### config.mk
export PLATFORM = ihp-sg13g2
export DESIGN_NAME = shift_cmd_seq
export DESIGN_NICKNAME = d
export VERILOG_FILES = /design/src/rtl/shift_cmd_seq.sv
export SDC_FILE = /design/constraint.sdc
export NUM_CORES = 1
export LEC_CHECK = 0
export BUFFER_PORTS_ARGS = -buffer_cell sg13g2_buf_2
export CORE_AREA = 20 20 83 86
export DETAILED_ROUTE_END_ITERATION = 6
export DIE_AREA = 0 0 103 106
export PLACE_DENSITY = 0.69
export SLEW_MARGIN = 10
export SYNTH_ARGS = -nofsm -noshare
export SYNTH_HDL_FRONTEND = slang
export SYNTH_SLANG_ARGS = --single-unit
export TNS_END_PERCENT = 1
### constraint.sdc
create_clock -name clk -period 1.6 [get_ports clk]
set_input_delay 0.08 -clock clk [delete_from_list [all_inputs] [get_ports clk]]
set_output_delay 0.08 -clock clk [all_outputs]
set_load 0.02 [all_outputs]
### src/rtl/shift_cmd_seq.sv
// Command sequencer for a universal shift register: accepts a word over valid/ready,
// issues one parallel load, up to W serial shifts from ser_in, then hold with a done pulse.
module shift_cmd_seq #(
   parameter int W     = 8,
   parameter int CNT_W = $clog2(W + 1)
) (
   input  logic             clk,
   input  logic             rst_n,
   input  logic             cmd_valid,
   output logic             cmd_ready,
   input  logic [W-1:0]     cmd_data,
   input  logic             cmd_dir,
   input  logic [CNT_W-1:0] cmd_len,
   input  logic             ser_in,
   output logic [1:0]       cntrl,
   output logic [W-1:0]     d_in,
   output logic             busy,
   output logic             done
);

   typedef enum logic [1:0] {
      ST_IDLE  = 2'd0,
      ST_LOAD  = 2'd1,
      ST_SHIFT = 2'd2,
      ST_DONE  = 2'd3
   } state_t;

   localparam logic [CNT_W-1:0] LEN_MAX = CNT_W'(W);

   state_t           state_r;
   state_t           state_nxt_s;
   logic [W-1:0]     data_r;
   logic             dir_r;
   logic [CNT_W-1:0] remaining_r;
   logic [CNT_W-1:0] len_clamp_s;
   logic             accept_s;

   // Oversized lengths clamp to a full-width shift so the counter never exceeds W
   assign len_clamp_s = (cmd_len > LEN_MAX) ? LEN_MAX : cmd_len;
   assign accept_s    = cmd_valid && (state_r == ST_IDLE);

   // State register, captured command and remaining-shift counter
   always_ff @(posedge clk) begin
      if (!rst_n) begin
         state_r     <= ST_IDLE;
         data_r      <= {W{1'b0}};
         dir_r       <= 1'b0;
         remaining_r <= {CNT_W{1'b0}};
      end else begin
         state_r <= state_nxt_s;
         if (accept_s) begin
            data_r      <= cmd_data;
            dir_r       <= cmd_dir;
            remaining_r <= len_clamp_s;
         end else if (state_r == ST_SHIFT) begin
            remaining_r <= remaining_r - CNT_W'(1);
         end else begin
            remaining_r <= remaining_r;
         end
      end
   end

   // Next-state decode
   always_comb begin
      state_nxt_s = state_r;
      case (state_r)
         ST_IDLE: begin
            if (accept_s) begin
               state_nxt_s = ST_LOAD;
            end else begin
               state_nxt_s = ST_IDLE;
            end
         end
         ST_LOAD: begin
            if (remaining_r == {CNT_W{1'b0}}) begin
               state_nxt_s = ST_DONE;
            end else begin
               state_nxt_s = ST_SHIFT;
            end
         end
         ST_SHIFT: begin
            if (remaining_r == CNT_W'(1)) begin
               state_nxt_s = ST_DONE;
            end else begin
               state_nxt_s = ST_SHIFT;
            end
         end
         ST_DONE:  state_nxt_s = ST_IDLE;
         default:  state_nxt_s = ST_IDLE;
      endcase
   end

   // Output decode; in SHIFT the serial bit is steered to the entry end of the register
   always_comb begin
      cntrl     = 2'b00;
      d_in      = {W{1'b0}};
      cmd_ready = 1'b0;
      busy      = 1'b0;
      done      = 1'b0;
      case (state_r)
         ST_IDLE: begin
            cmd_ready = 1'b1;
         end
         ST_LOAD: begin
            cntrl = 2'b11;
            d_in  = data_r;
            busy  = 1'b1;
         end
         ST_SHIFT: begin
            busy = 1'b1;
            if (dir_r) begin
               cntrl = 2'b10;
               d_in  = {ser_in, {(W-1){1'b0}}};
            end else begin
               cntrl = 2'b01;
               d_in  = {{(W-1){1'b0}}, ser_in};
            end
         end
         ST_DONE: begin
            busy = 1'b1;
            done = 1'b1;
         end
         default: begin
            cmd_ready = 1'b0;
         end
      endcase
   end

endmodule

==> results of run 1 <==
metal layers:
layer | vias to the layer above | track usage | part of all wire
Metal1 | 432 | - | -
Metal2 | 314 | 0.122 | 0.61
Metal3 | 8 | 0.0612 | 0.39
Metal4 | 0 | 0 | 0.0082
Metal5 | - | 0 | 0
layout by cell type (no fill, tap or decap), drive strengths merged:
| cell type | netlist | final |
|---|---|---|
| nand3b | 1 | 1 |
| nor3 | 5 | 5 |
| nor2b | 3 | 3 |
| nand2 | 5 | 5 |
| buf | 6 | 39 |
| a21oi | 8 | 8 |
| inv | 8 | 9 |
| o21ai | 7 | 7 |
| and2 | 18 | 18 |
| tiehi | 1 | 15 |
| dfrbpq | 15 | 15 |
| nand3 | 2 | 2 |
| a21o | 2 | 2 |
| nor2 | 7 | 7 |
| mux2 | 11 | 11 |
| or4 | 1 | 1 |
| or2 | 1 | 1 |
| nand2b | 1 | 1 |
| nand4 | 1 | 1 |
where the power goes:
| group | internal (µW) | switching (µW) |
|---|---|---|
| registers | 563 | 22.0 |
| logic | 107 | 115 |
| clock network | 63.6 | 84.3 |
| total | 734 | 221 |
cells by family after synthesis:
family | count (synthesis) | share of synthesized area
flip-flops | 15 | 0.432
AND/OR/NAND/NOR | 45 | 0.236
other | 1 | 0.00427
multiplexers | 11 | 0.117
buffers and inverters | 14 | 0.115
AO/OA/AOI/OAI | 17 | 0.0950
area by class of cell:
type                       instances  area, µm²
clock buffer                       5       45.4
sequential                        15        735
timing repair buffer              34        299
fill                             232       1770
multi-input combinational         73        762
clock inverter                     1       5.44
tie                               15        109
inverter                           8       43.5
critical path: stages, from the launching register on:
cell,delay [ns]
sg13g2_dfrbpq_1,0.20
sg13g2_buf_1,0.14
sg13g2_nor2b_1,0.27
sg13g2_buf_1,0.19
sg13g2_nand2_1,0.07
sg13g2_o21ai_1,0.04
sg13g2_buf_2,0.12
final timing paths:
| kind | startpoint | endpoint | slack, ns | cells past startpoint |
|---|---|---|---|---|
| hold reg to reg | remaining_r[3] | remaining_r[3] | 0.34 | 2 |
| setup / recovery | state_r[1] | d_in[0] | 0.30 | 6 |
| setup reg to reg | state_r[0] | data_r[4] | 0.43 | 5 |
| hold / removal | rst_n | state_r[1] | 0.08 | 3 |
flip-flops by register name, indices dropped and copies added, names as in the netlist:
name and count:
data_r 8, remaining_r 4, state_r 2, dir_r 1
through the flow:
stage	total power [µW]	util	worst slack, ns	hold WS (ns)
2_1_floorplan	787	-	0.569	0.185
3_3_place_gp	810	0.516	0.481	0.276
3_5_place_dp	815	0.516	0.454	0.277
4_1_cts	961	0.530	0.276	0.0835
5_1_grt	999	0.530	0.170	0.0804
6_report	955	0.530	0.299	0.0821
==> summary.md, run 1 <==
The synthesized design spends more area on one cell type than any other, namely sg13g2_dfrbpq_1. The top-area cell type share of the netlist area is 0.432, and the filler-free cell count of the finished design is 151. The peak supply drop is 2.07 mV, and the global-route wire length before repair is 4.99 mm.

Mean number of vias per cell: 4.99. Summed over all nets, the half-perimeter wirelength after detailed placement is 2.58 mm. The overall overflow remaining after global route is 0, and the horizontal extent of the die is 103 µm.

The cell area after technology mapping came out at 1700 µm². Synthesis produced a netlist whose cell count is 103. Later-pin clock latency in the skew report: 0.18 ns. The critical path is of the reg2out type. The run gives 169 as the net count reported at finish.

The maximum clock skew at final layout is 0.00556 ns, and the count of input and output buffers is 29. Max-slew headroom at the worst pin: 0.881. Setup violations remaining at the end of the flow were counted as 0.

The tools report the total DRC errors in the routed layout as 0. The sum of negative setup slack was 0 ns; the overall die area was 10,900 µm². The core region is 3770 µm².

Based on the critical path, the design can be clocked at up to 769 MHz. The run finished with clean final reports. At the pin with the least slew margin, the transition time is 0.298 ns.

Pin placement for this block handled 30 I/O pins. Entering global routing, the biggest net connects 9 pins. The number of antenna diodes in the final layout is 0. The instance area after placement was 1950 µm²; the total number of yosys warnings was 1.

Synthesis inferred 15 register bits. The share of post-route cells with drive strength above 1 is 0.232. Counting distinct cell types in the post-synthesis netlist gives 22. After routing the design area is 2000 µm². Row generation in the floorplan step produced 16 rows.

The wire length reported by the detailed router came out at 3.18 mm. Type of destination of the critical path: an output port. Before antenna repair, the detailed router went through 4 iterations. The clock tree root buffer cell was sg13g2_buf_2. In this run the static leakage power is 0.118 µW.

The initial core utilization came out at 0.450. After synthesis, the most frequently instantiated cells are sg13g2_and2_1, sg13g2_dfrbpq_1, sg13g2_mux2_1, sg13g2_a21oi_1, sg13g2_inv_1. Across the run, the number of max-cap violations was 0. At the end of routability-driven placement, the weighted congestion stood at 0.500. The run gives 754 as the via total after detailed routing. Along the worst path, the maximum fanout reaches 8.

TritonCTS built the clock tree. The number of tapcells is 0, and the critical path arrival is 1.22 ns. For the post-cts sizing count, the log shows 0. The average instance in the mapped netlist occupies 16.5 µm². The worst setup path is launched from a flip-flop.

The required time of the critical path is 1.52 ns. The H-tree was split into 2 levels. The shortest period the worst path allows was 1.30 ns. The most used flip-flop cell after synthesis is sg13g2_dfrbpq_1.

No sink is reached through more buffers than the 2 on the longest clock path. Max-slew violation total from the final report: 0. Yosys instantiated no cell more often than sg13g2_and2_1. The run gives 26 µm as the total length of routed Metal4 wires. The tools report the sum of routed wire segments on Metal2 as 1.93 mm. Hold repair after CTS inserted 0 buffers. For the max-fanout violation count, the log shows 0. The average wire per cell in the routed design works out to 21.1 µm. Including well taps, the total number of placed cells is 145.

The detail route stage leaves a number of antenna-violating nets equal to 0. The length of routed Metal3 wiring is 1.23 mm. Sequential share of the synthesized area: 0.432. Setup repair after global routing left no endpoint under its margin. The tools report the hold violation total from the final report as 0. The final period utilization came out at 0.813. The die is 106 µm tall.

After clock tree synthesis, the setup repair step added 0 buffers. The area growth from synthesis to final layout is 17.6%, and the number of buffers created by CTS is 5. For this block, the initial DRC count from the detailed router was 27. The tools report the initial antenna violation count as 0.

Sorting the synthesized cells by area gives the leading types as sg13g2_dfrbpq_1, sg13g2_mux2_1, sg13g2_and2_1. Clock-pin slew was measured on the worst setup and hold paths at 0.05 ns. The overall fraction of global-route tracks in use was 0.0435; the sink count of the clock tree was 15. The power per unit of standard cell area was 478 nW/µm². The via count of the first global-routing pass is 815. Worst hold-check path type: in2reg.
No activity file was read; power rests on OpenSTA's default activity.
==> run 2, diff against run 1 <==
--- a/config.mk
+++ b/config.mk
@@ -9,7 +9,7 @@
 export CORE_AREA = 20 20 83 86
 export DETAILED_ROUTE_END_ITERATION = 6
 export DIE_AREA = 0 0 103 106
-export PLACE_DENSITY = 0.69
+export PLACE_DENSITY = 0.71
 export SLEW_MARGIN = 10
 export SYNTH_ARGS = -nofsm -noshare
 export SYNTH_HDL_FRONTEND = slang
==> constraint.sdc (replaced) <==
create_clock -name clk -period 1.1 [get_ports clk]
set_input_delay 0.055 -clock clk [delete_from_list [all_inputs] [get_ports clk]]
set_output_delay 0.055 -clock clk [all_outputs]
set_load 0.02 [all_outputs]
==> summary.md, run 2 (synthesis results as in run 1) <==
Summing all flip-flop and latch instances after layout gives 738 µm². For this floorplan the total number of well-tap instances is 0. For this run, the slowest stage of the critical path takes 0.21 ns. For the part of the total power dissipated in sequential elements, the log shows 0.600. The floorplan step set the die height to 106 µm. The library cell used most frequently in the layout, excluding fill and tap cells, is sg13g2_buf_2.

The number of antenna cells inserted is 0, and the max-slew headroom at the worst pin is 0.923. The tools report the clock network fraction of total power as 0.154. After floorplanning, the core was divided into 16 placement rows.

The total DRC errors in the routed layout was 0. The logs give 34 for the detailed router's first-iteration violation count and 0.0447 for the overall fraction of global-route tracks in use. The endpoint identified for the worst register-to-register timing path is data_r[6]. For the overall overflow remaining after global route, the log shows 0. Entering global routing, the biggest net connects 9 pins.

Dividing the detail-routed via count by the number of cells gives 4.94. The horizontal extent of the die is 103 µm. The tool flagged a number of max-cap violations equal to 0.

The run gives 0 as the number of buffers inserted by hold repair at cts. The largest registers in the layout are data_r (8), remaining_r (4), state_r (2). Routability-driven placement finished with a final weighted congestion of 0.510. Counting flops per register, the top entry is data_r. The critical path arrival was 0.96 ns.

For the sink count of the clock tree, the log shows 15. The run gives 3.27 mm as the wire length reported by the detailed router. For the via count of the first global-routing pass, the log shows 833. TritonCTS built the clock tree. In the final design database the tool counted 172 nets. The worst reg2reg path depth works out to 5. The worst setup path is launched from a flip-flop. The type of destination of the critical path is an output port. The leakage power summed over all cells is 0.116 µW. The setup path with the least slack is of type reg2out.

The cell sitting at the root of the clock tree is a sg13g2_buf_2. The required time of the critical path came out at 1.04 ns. The core area is 3770 µm².

The maximum clock skew at final layout was 0.0115 ns. The area growth from synthesis to final layout was 21.2%. The signal on the critical path passes through buf_8 -> nor2b_2 -> buf_4 -> nand2_1 -> o21ai_1 -> buf_2. For this design the total switching power over the nets is 332 µW. The power per unit of standard cell area is 691 nW/µm². The worst reg-to-reg setup slack came out at 0.10 ns.

Before antenna repair, the detailed router went through 4 iterations. The net switching fraction of the power is 0.233, and the measured slew at the worst slew-check pin is 0.193 ns. The first global-routing pass estimated 5.07 mm of wire. The share of post-route cells with drive strength above 1 was 0.286; the hold violation total from the final report was 0.

The H-tree was split into 2 levels. The max-fanout violation count came out at 0. The tools report the initial core utilization as 0.450. The peak supply drop was 4.62 mV; the remaining antenna violation count was 0. The count of buffers added on input and output ports is 29.

Hold timing on the final database bottoms out at a slack of 0.0539 ns. The slowest stage of the critical path belongs to the cell sg13g2_dfrbpq_2. The flow ran to the end, and the final reports show no timing, DRC or antenna violations. During I/O placement, the number of pins put on the boundary was 30. The run gives 0 ns as the sum of negative setup slack.

The hold-critical path depth works out to 3. In this run the critical register-to-register path is launched from state_r[0]. Destination of the worst hold path: remaining_r[2]. The tools report the max-slew violation total from the final report as 0. The worst hold-check path type is in2reg. The final HPWL from detailed placement was 2.70 mm; the flip-flop count of the largest register, all copies and words added was 8. The share of total power in combinational logic is 0.246, and the overall die area is 10,900 µm². For the maximum clock frequency, the log shows 980 MHz. The start point of the worst hold path is cmd_len[2]. The initial antenna violation count was 0.

The critical-path maximum fanout came out at 8. Clock latency on the worst-skew pair, taken at its later pin, is 0.18 ns. Setup repair after global routing left no endpoint under its margin. For the final core area utilization, the log shows 0.546. For this block, the via count after detailed routing is 761. Internal power comes to 1090 µW.

Clock tree synthesis inserted a total of 5 buffers. After filler insertion, the fill cell instance count of the layout stands at 220. The post-route cell area is 2060 µm², and the average wire per cell in the routed design is 21.2 µm. The tools report the instance area after placement as 1970 µm². The clock period could shrink to 1.02 ns.

The final period utilization works out to 0.927. The top cell types in the final layout, fill and taps aside, are sg13g2_buf_2, sg13g2_and2_1, sg13g2_tiehi. The clock input transition at the sequential cells of the worst setup and hold paths is 0.06 ns, and the maximum number of buffers from clock root to sink is 2.

Setup violations remaining at the end of the flow were counted as 0. Summing all multi-input logic gate instances after layout gives 769 µm².
[run 2: layer usage]
metal,up-vias,routed length [µm],global-route usage
Metal2,318,2000,0.124
Metal1,437,-,-
Metal3,6,1250,0.0642
Metal5,-,0,0
Metal4,0,18,0
[run 2: power by group through the flow]
stage / combinational, µW / sequential (µW) / clock (µW)
floorplan: 294 / 851 / 0
finish: 351 / 855 / 219
detailed placement: 333 / 862 / 0
global placement: 326 / 860 / 0
CTS: 342 / 851 / 225
global route: 387 / 858 / 250
[run 2: how the worst max path moves through the flow]
stage	start	cells after the start	to
2_1_floorplan	state_r[0]	7	remaining_r[1]
5_1_grt	state_r[0]	6	d_in[7]
4_1_cts	state_r[0]	6	d_in[7]
3_5_place_dp	state_r[0]	6	d_in[7]
6_report	state_r[0]	6	d_in[7]
3_3_place_gp	state_r[0]	6	d_in[7]
[run 2: metrics by stage]
| stage | power (µW) | setup WS [ns] | cells |
|---|---|---|---|
| 2_1_floorplan | 1150 | 0.0685 | 117 |
| 3_3_place_gp | 1190 | 0.125 | 148 |
| 3_5_place_dp | 1200 | 0.100 | 148 |
| 4_1_cts | 1420 | 0.0000265 | 154 |
| 5_1_grt | 1500 | 0.00219 | 154 |
| 6_report | 1420 | 0.0801 | 154 |
[run 2: cell type report]
cell class	instances	area share
tie	15	0.0528
clock buffer	5	0.0220
timing repair buffer	37	0.170
clock inverter	1	0.00264
sequential	15	0.358
multi-input combinational	73	0.373
inverter	8	0.0211
[run 2: critical path, delay by kind of cell, from the launching register on]
family	cells	cell delay (ns)
buffers and inverters	3	0.33
flip-flops	1	0.21
AND/OR/NAND/NOR	2	0.19
AO/OA/AOI/OAI	1	0.05
[run 2: timing repair]
action,CTS,global route
setup buffers,0,0
setup endpoints to repair,7,8
resized for setup,4,5
==> run 3, diff against run 2 <==
--- a/config.mk
+++ b/config.mk
@@ -6,10 +6,12 @@
 export NUM_CORES = 1
 export LEC_CHECK = 0
 export BUFFER_PORTS_ARGS = -buffer_cell sg13g2_buf_2
-export CORE_AREA = 20 20 83 86
+export CELL_PAD_IN_SITES_DETAIL_PLACEMENT = 1
+export CELL_PAD_IN_SITES_GLOBAL_PLACEMENT = 2
+export CORE_AREA = 20 20 97 100
 export DETAILED_ROUTE_END_ITERATION = 6
-export DIE_AREA = 0 0 103 106
-export PLACE_DENSITY = 0.71
+export DIE_AREA = 0 0 117 120
+export PLACE_DENSITY = 0.74
 export SLEW_MARGIN = 10
 export SYNTH_ARGS = -nofsm -noshare
 export SYNTH_HDL_FRONTEND = slang
==> summary.md, run 3 (synthesis results as in run 1) <==
The overall overflow remaining after global route is 0, and the maximum number of pins on one net before global-route repair is 9. CTS built an H-tree with a depth of 2. The overall fraction of global-route tracks in use came out at 0.0378. Subtracting the final worst setup slack from the clock period gives 1.03 ns. STA puts the critical path data arrival time at 0.97 ns. The global placer's final weighted congestion is 0.479.

The tools report the type of destination of the critical path as an output port. The logs give 4.53 mV for the peak supply drop and 433 for the filler cell count in the final layout. The library cells used most frequently in the layout, excluding fill and tap cells, are sg13g2_buf_2, sg13g2_and2_1, sg13g2_dfrbpq_1, sg13g2_tiehi. The hold-critical path depth is 3, and the net count reported at finish is 177. The floorplan step set the die width to 117 µm. In this run the clock root is driven by a sg13g2_buf_4. Timing analysis after detailed placement gives a worst setup slack of 0.0931 ns. The most common cell after layout, fill and taps aside is sg13g2_buf_2. The initial antenna violation count was 0; the measured slew at the worst slew-check pin was 0.189 ns. The maximum clock frequency came out at 976 MHz. The logs give 5810 µm² for the core area and 0 for the number of tapcells. Dividing the detail-routed wire length by the instance count gives 23.8 µm.

The detailed router finished its first iteration with 38 violations. The tools report the max-slew headroom at the worst pin as 0.925. For hold timing, the worst endpoint is remaining_r[2].

The critical path is of the reg2out type. The tools report the number of buffers created by CTS as 5. The post-route cell area is 2120 µm², and the maximum number of buffers from clock root to sink is 2. The number of buffers inserted by hold repair at cts is 0, and the area growth from synthesis to final layout is 24.5%. The total power came out at 1530 µW. Wire length reported by the detailed router: 3.78 mm. The flow ran to the end, and the final reports show no timing, DRC or antenna violations. In this run the worst path has a maximum fanout of 8. The final worst-path setup slack was 0.0749 ns; the hold violation total from the final report was 0.

Max-slew violation total from the final report: 0. Worst hold-check path type: in2reg. In this run the core area contains 20 standard-cell rows. The initial core utilization is 0.293. The global-route wire length before repair was 5.68 mm. The largest registers in the layout are data_r (8), remaining_r (4), state_r (2).

The number of I/O pins came out at 30. Power spread over the standard cell area amounts to 722 nW/µm². The die covers 14,000 µm². The worst register-to-register path begins at state_r[0]. For this design, the sink count on the clock tree is 15. Clock skew on the completed layout was measured at 0.00605 ns.

The detail route stage leaves a number of antenna-violating nets equal to 0. The via count of the first global-routing pass is 839. The register with the most flip-flops was data_r. TritonCTS built the clock tree. Height of the die: 120 µm. The worst register-to-register path ends at data_r[0]. Data on the critical path is required at its endpoint by 1.04 ns. Summing all multi-input logic gate instances after layout gives 777 µm². For the count of placed standard cells including taps, the log shows 147.

The count of TritonRoute iterations in the first routing pass was 4. The final period utilization was 0.932. For the worst-skew pair, the clock arrives at the later sink with an insertion delay of 0.18 ns.

Setup violations remaining at the end of the flow were counted as 0. In this run the most critical hold path is launched from cmd_len[2]. The share of post-route cells with drive strength above 1 is 0.252, and the instance area after placement is 1980 µm². The count of input and output buffers came out at 29. After routing, the total negative slack on setup checks comes to 0 ns. The register with the most flip-flops in the layout has 8 of them.

The logs give 735 µm² for the storage element area and 159 for the filler-free cell count of the finished design. For this run, design rule violations remaining after detail routing come to 0. After clock tree synthesis, the clock-pin slew on the worst setup and hold paths is 0.04 ns. The max-fanout violation count came out at 0. The mean number of vias per cell is 5.05, and the leakage power summed over all cells is 0.225 µW. STA classifies the critical path startpoint as a flip-flop.

The via total after detailed routing came out at 803. For flop-to-flop paths, the worst setup slack is 0.07 ns. Detailed placement finished with a half-perimeter wire length of 2.98 mm.

The run gives 0 as the number of maximum-capacitance constraint violations. Measured in cells, the most critical reg-to-reg path has a length of 5. The number of antenna diodes in the final layout is 0.
-- run 3: cell types whose count changed in the layout (fill, tap and decap cells not counted) --
cell / delta
sg13g2_buf_2: -7
sg13g2_nor3_1: -1
sg13g2_dfrbpq_1: +2
sg13g2_nor3_2: +1
sg13g2_buf_1: +8
sg13g2_buf_4: +4
sg13g2_dfrbpq_2: -2
-- run 3: power breakdown --
| part | internal, µW | switching (µW) |
|---|---|---|
| Combinational | 181 | 181 |
| Clock | 169 | 140 |
| Sequential | 821 | 36.5 |
| Total | 1170 | 357 |
-- run 3: metal layers --
| layer | global-route usage | routed length [µm] | part of all wire | up-vias |
|---|---|---|---|---|
| Metal5 | 0 | 0 | 0 | - |
| Metal2 | 0.109 | 2420 | 0.64 | 352 |
| Metal4 | 0 | 10 | 0.0026 | 0 |
| Metal3 | 0.0512 | 1350 | 0.36 | 4 |
| Metal1 | - | - | - | 447 |
-- run 3: cell type report --
cell class / instances / area share
inverter: 8 / 0.0206
clock buffer: 5 / 0.0343
tie: 15 / 0.0514
multi-input combinational: 73 / 0.367
timing repair buffer: 42 / 0.177
sequential: 15 / 0.347
clock inverter: 1 / 0.00257
-- run 3: worst max path at each step --
| stage | start | end | depth (start not counted) |
|---|---|---|---|
| global placement | state_r[0] | d_in[0] | 5 |
| CTS | state_r[0] | d_in[0] | 5 |
| detailed placement | state_r[0] | d_in[0] | 5 |
| global route | state_r[0] | d_in[7] | 5 |
| floorplan | state_r[0] | remaining_r[1] | 7 |
| finish | state_r[0] | d_in[0] | 5 |
-- run 3: critical path, cell delays in order (launching register included) --
cell             delay, ns
sg13g2_dfrbpq_1       0.24
sg13g2_nor2b_2        0.17
sg13g2_buf_2          0.13
sg13g2_nand2_1        0.07
sg13g2_o21ai_1        0.05
sg13g2_buf_2          0.13
-- run 3: what timing repair did --
action,CTS,global route
pin swaps,0,0
endpoints found under the setup margin,8,7
resized for setup,3,1
setup buffers,0,6
-- run 3: per-stage QoR --
| step | util | hold WS, ns |
|---|---|---|
| 5_1_grt | 0.365 | 0.0494 |
| 6_report | 0.365 | 0.0543 |
| 3_3_place_gp | 0.341 | 0.241 |
| 4_1_cts | 0.356 | 0.0491 |
| 3_5_place_dp | 0.341 | 0.243 |
| 2_1_floorplan | - | 0.160 |
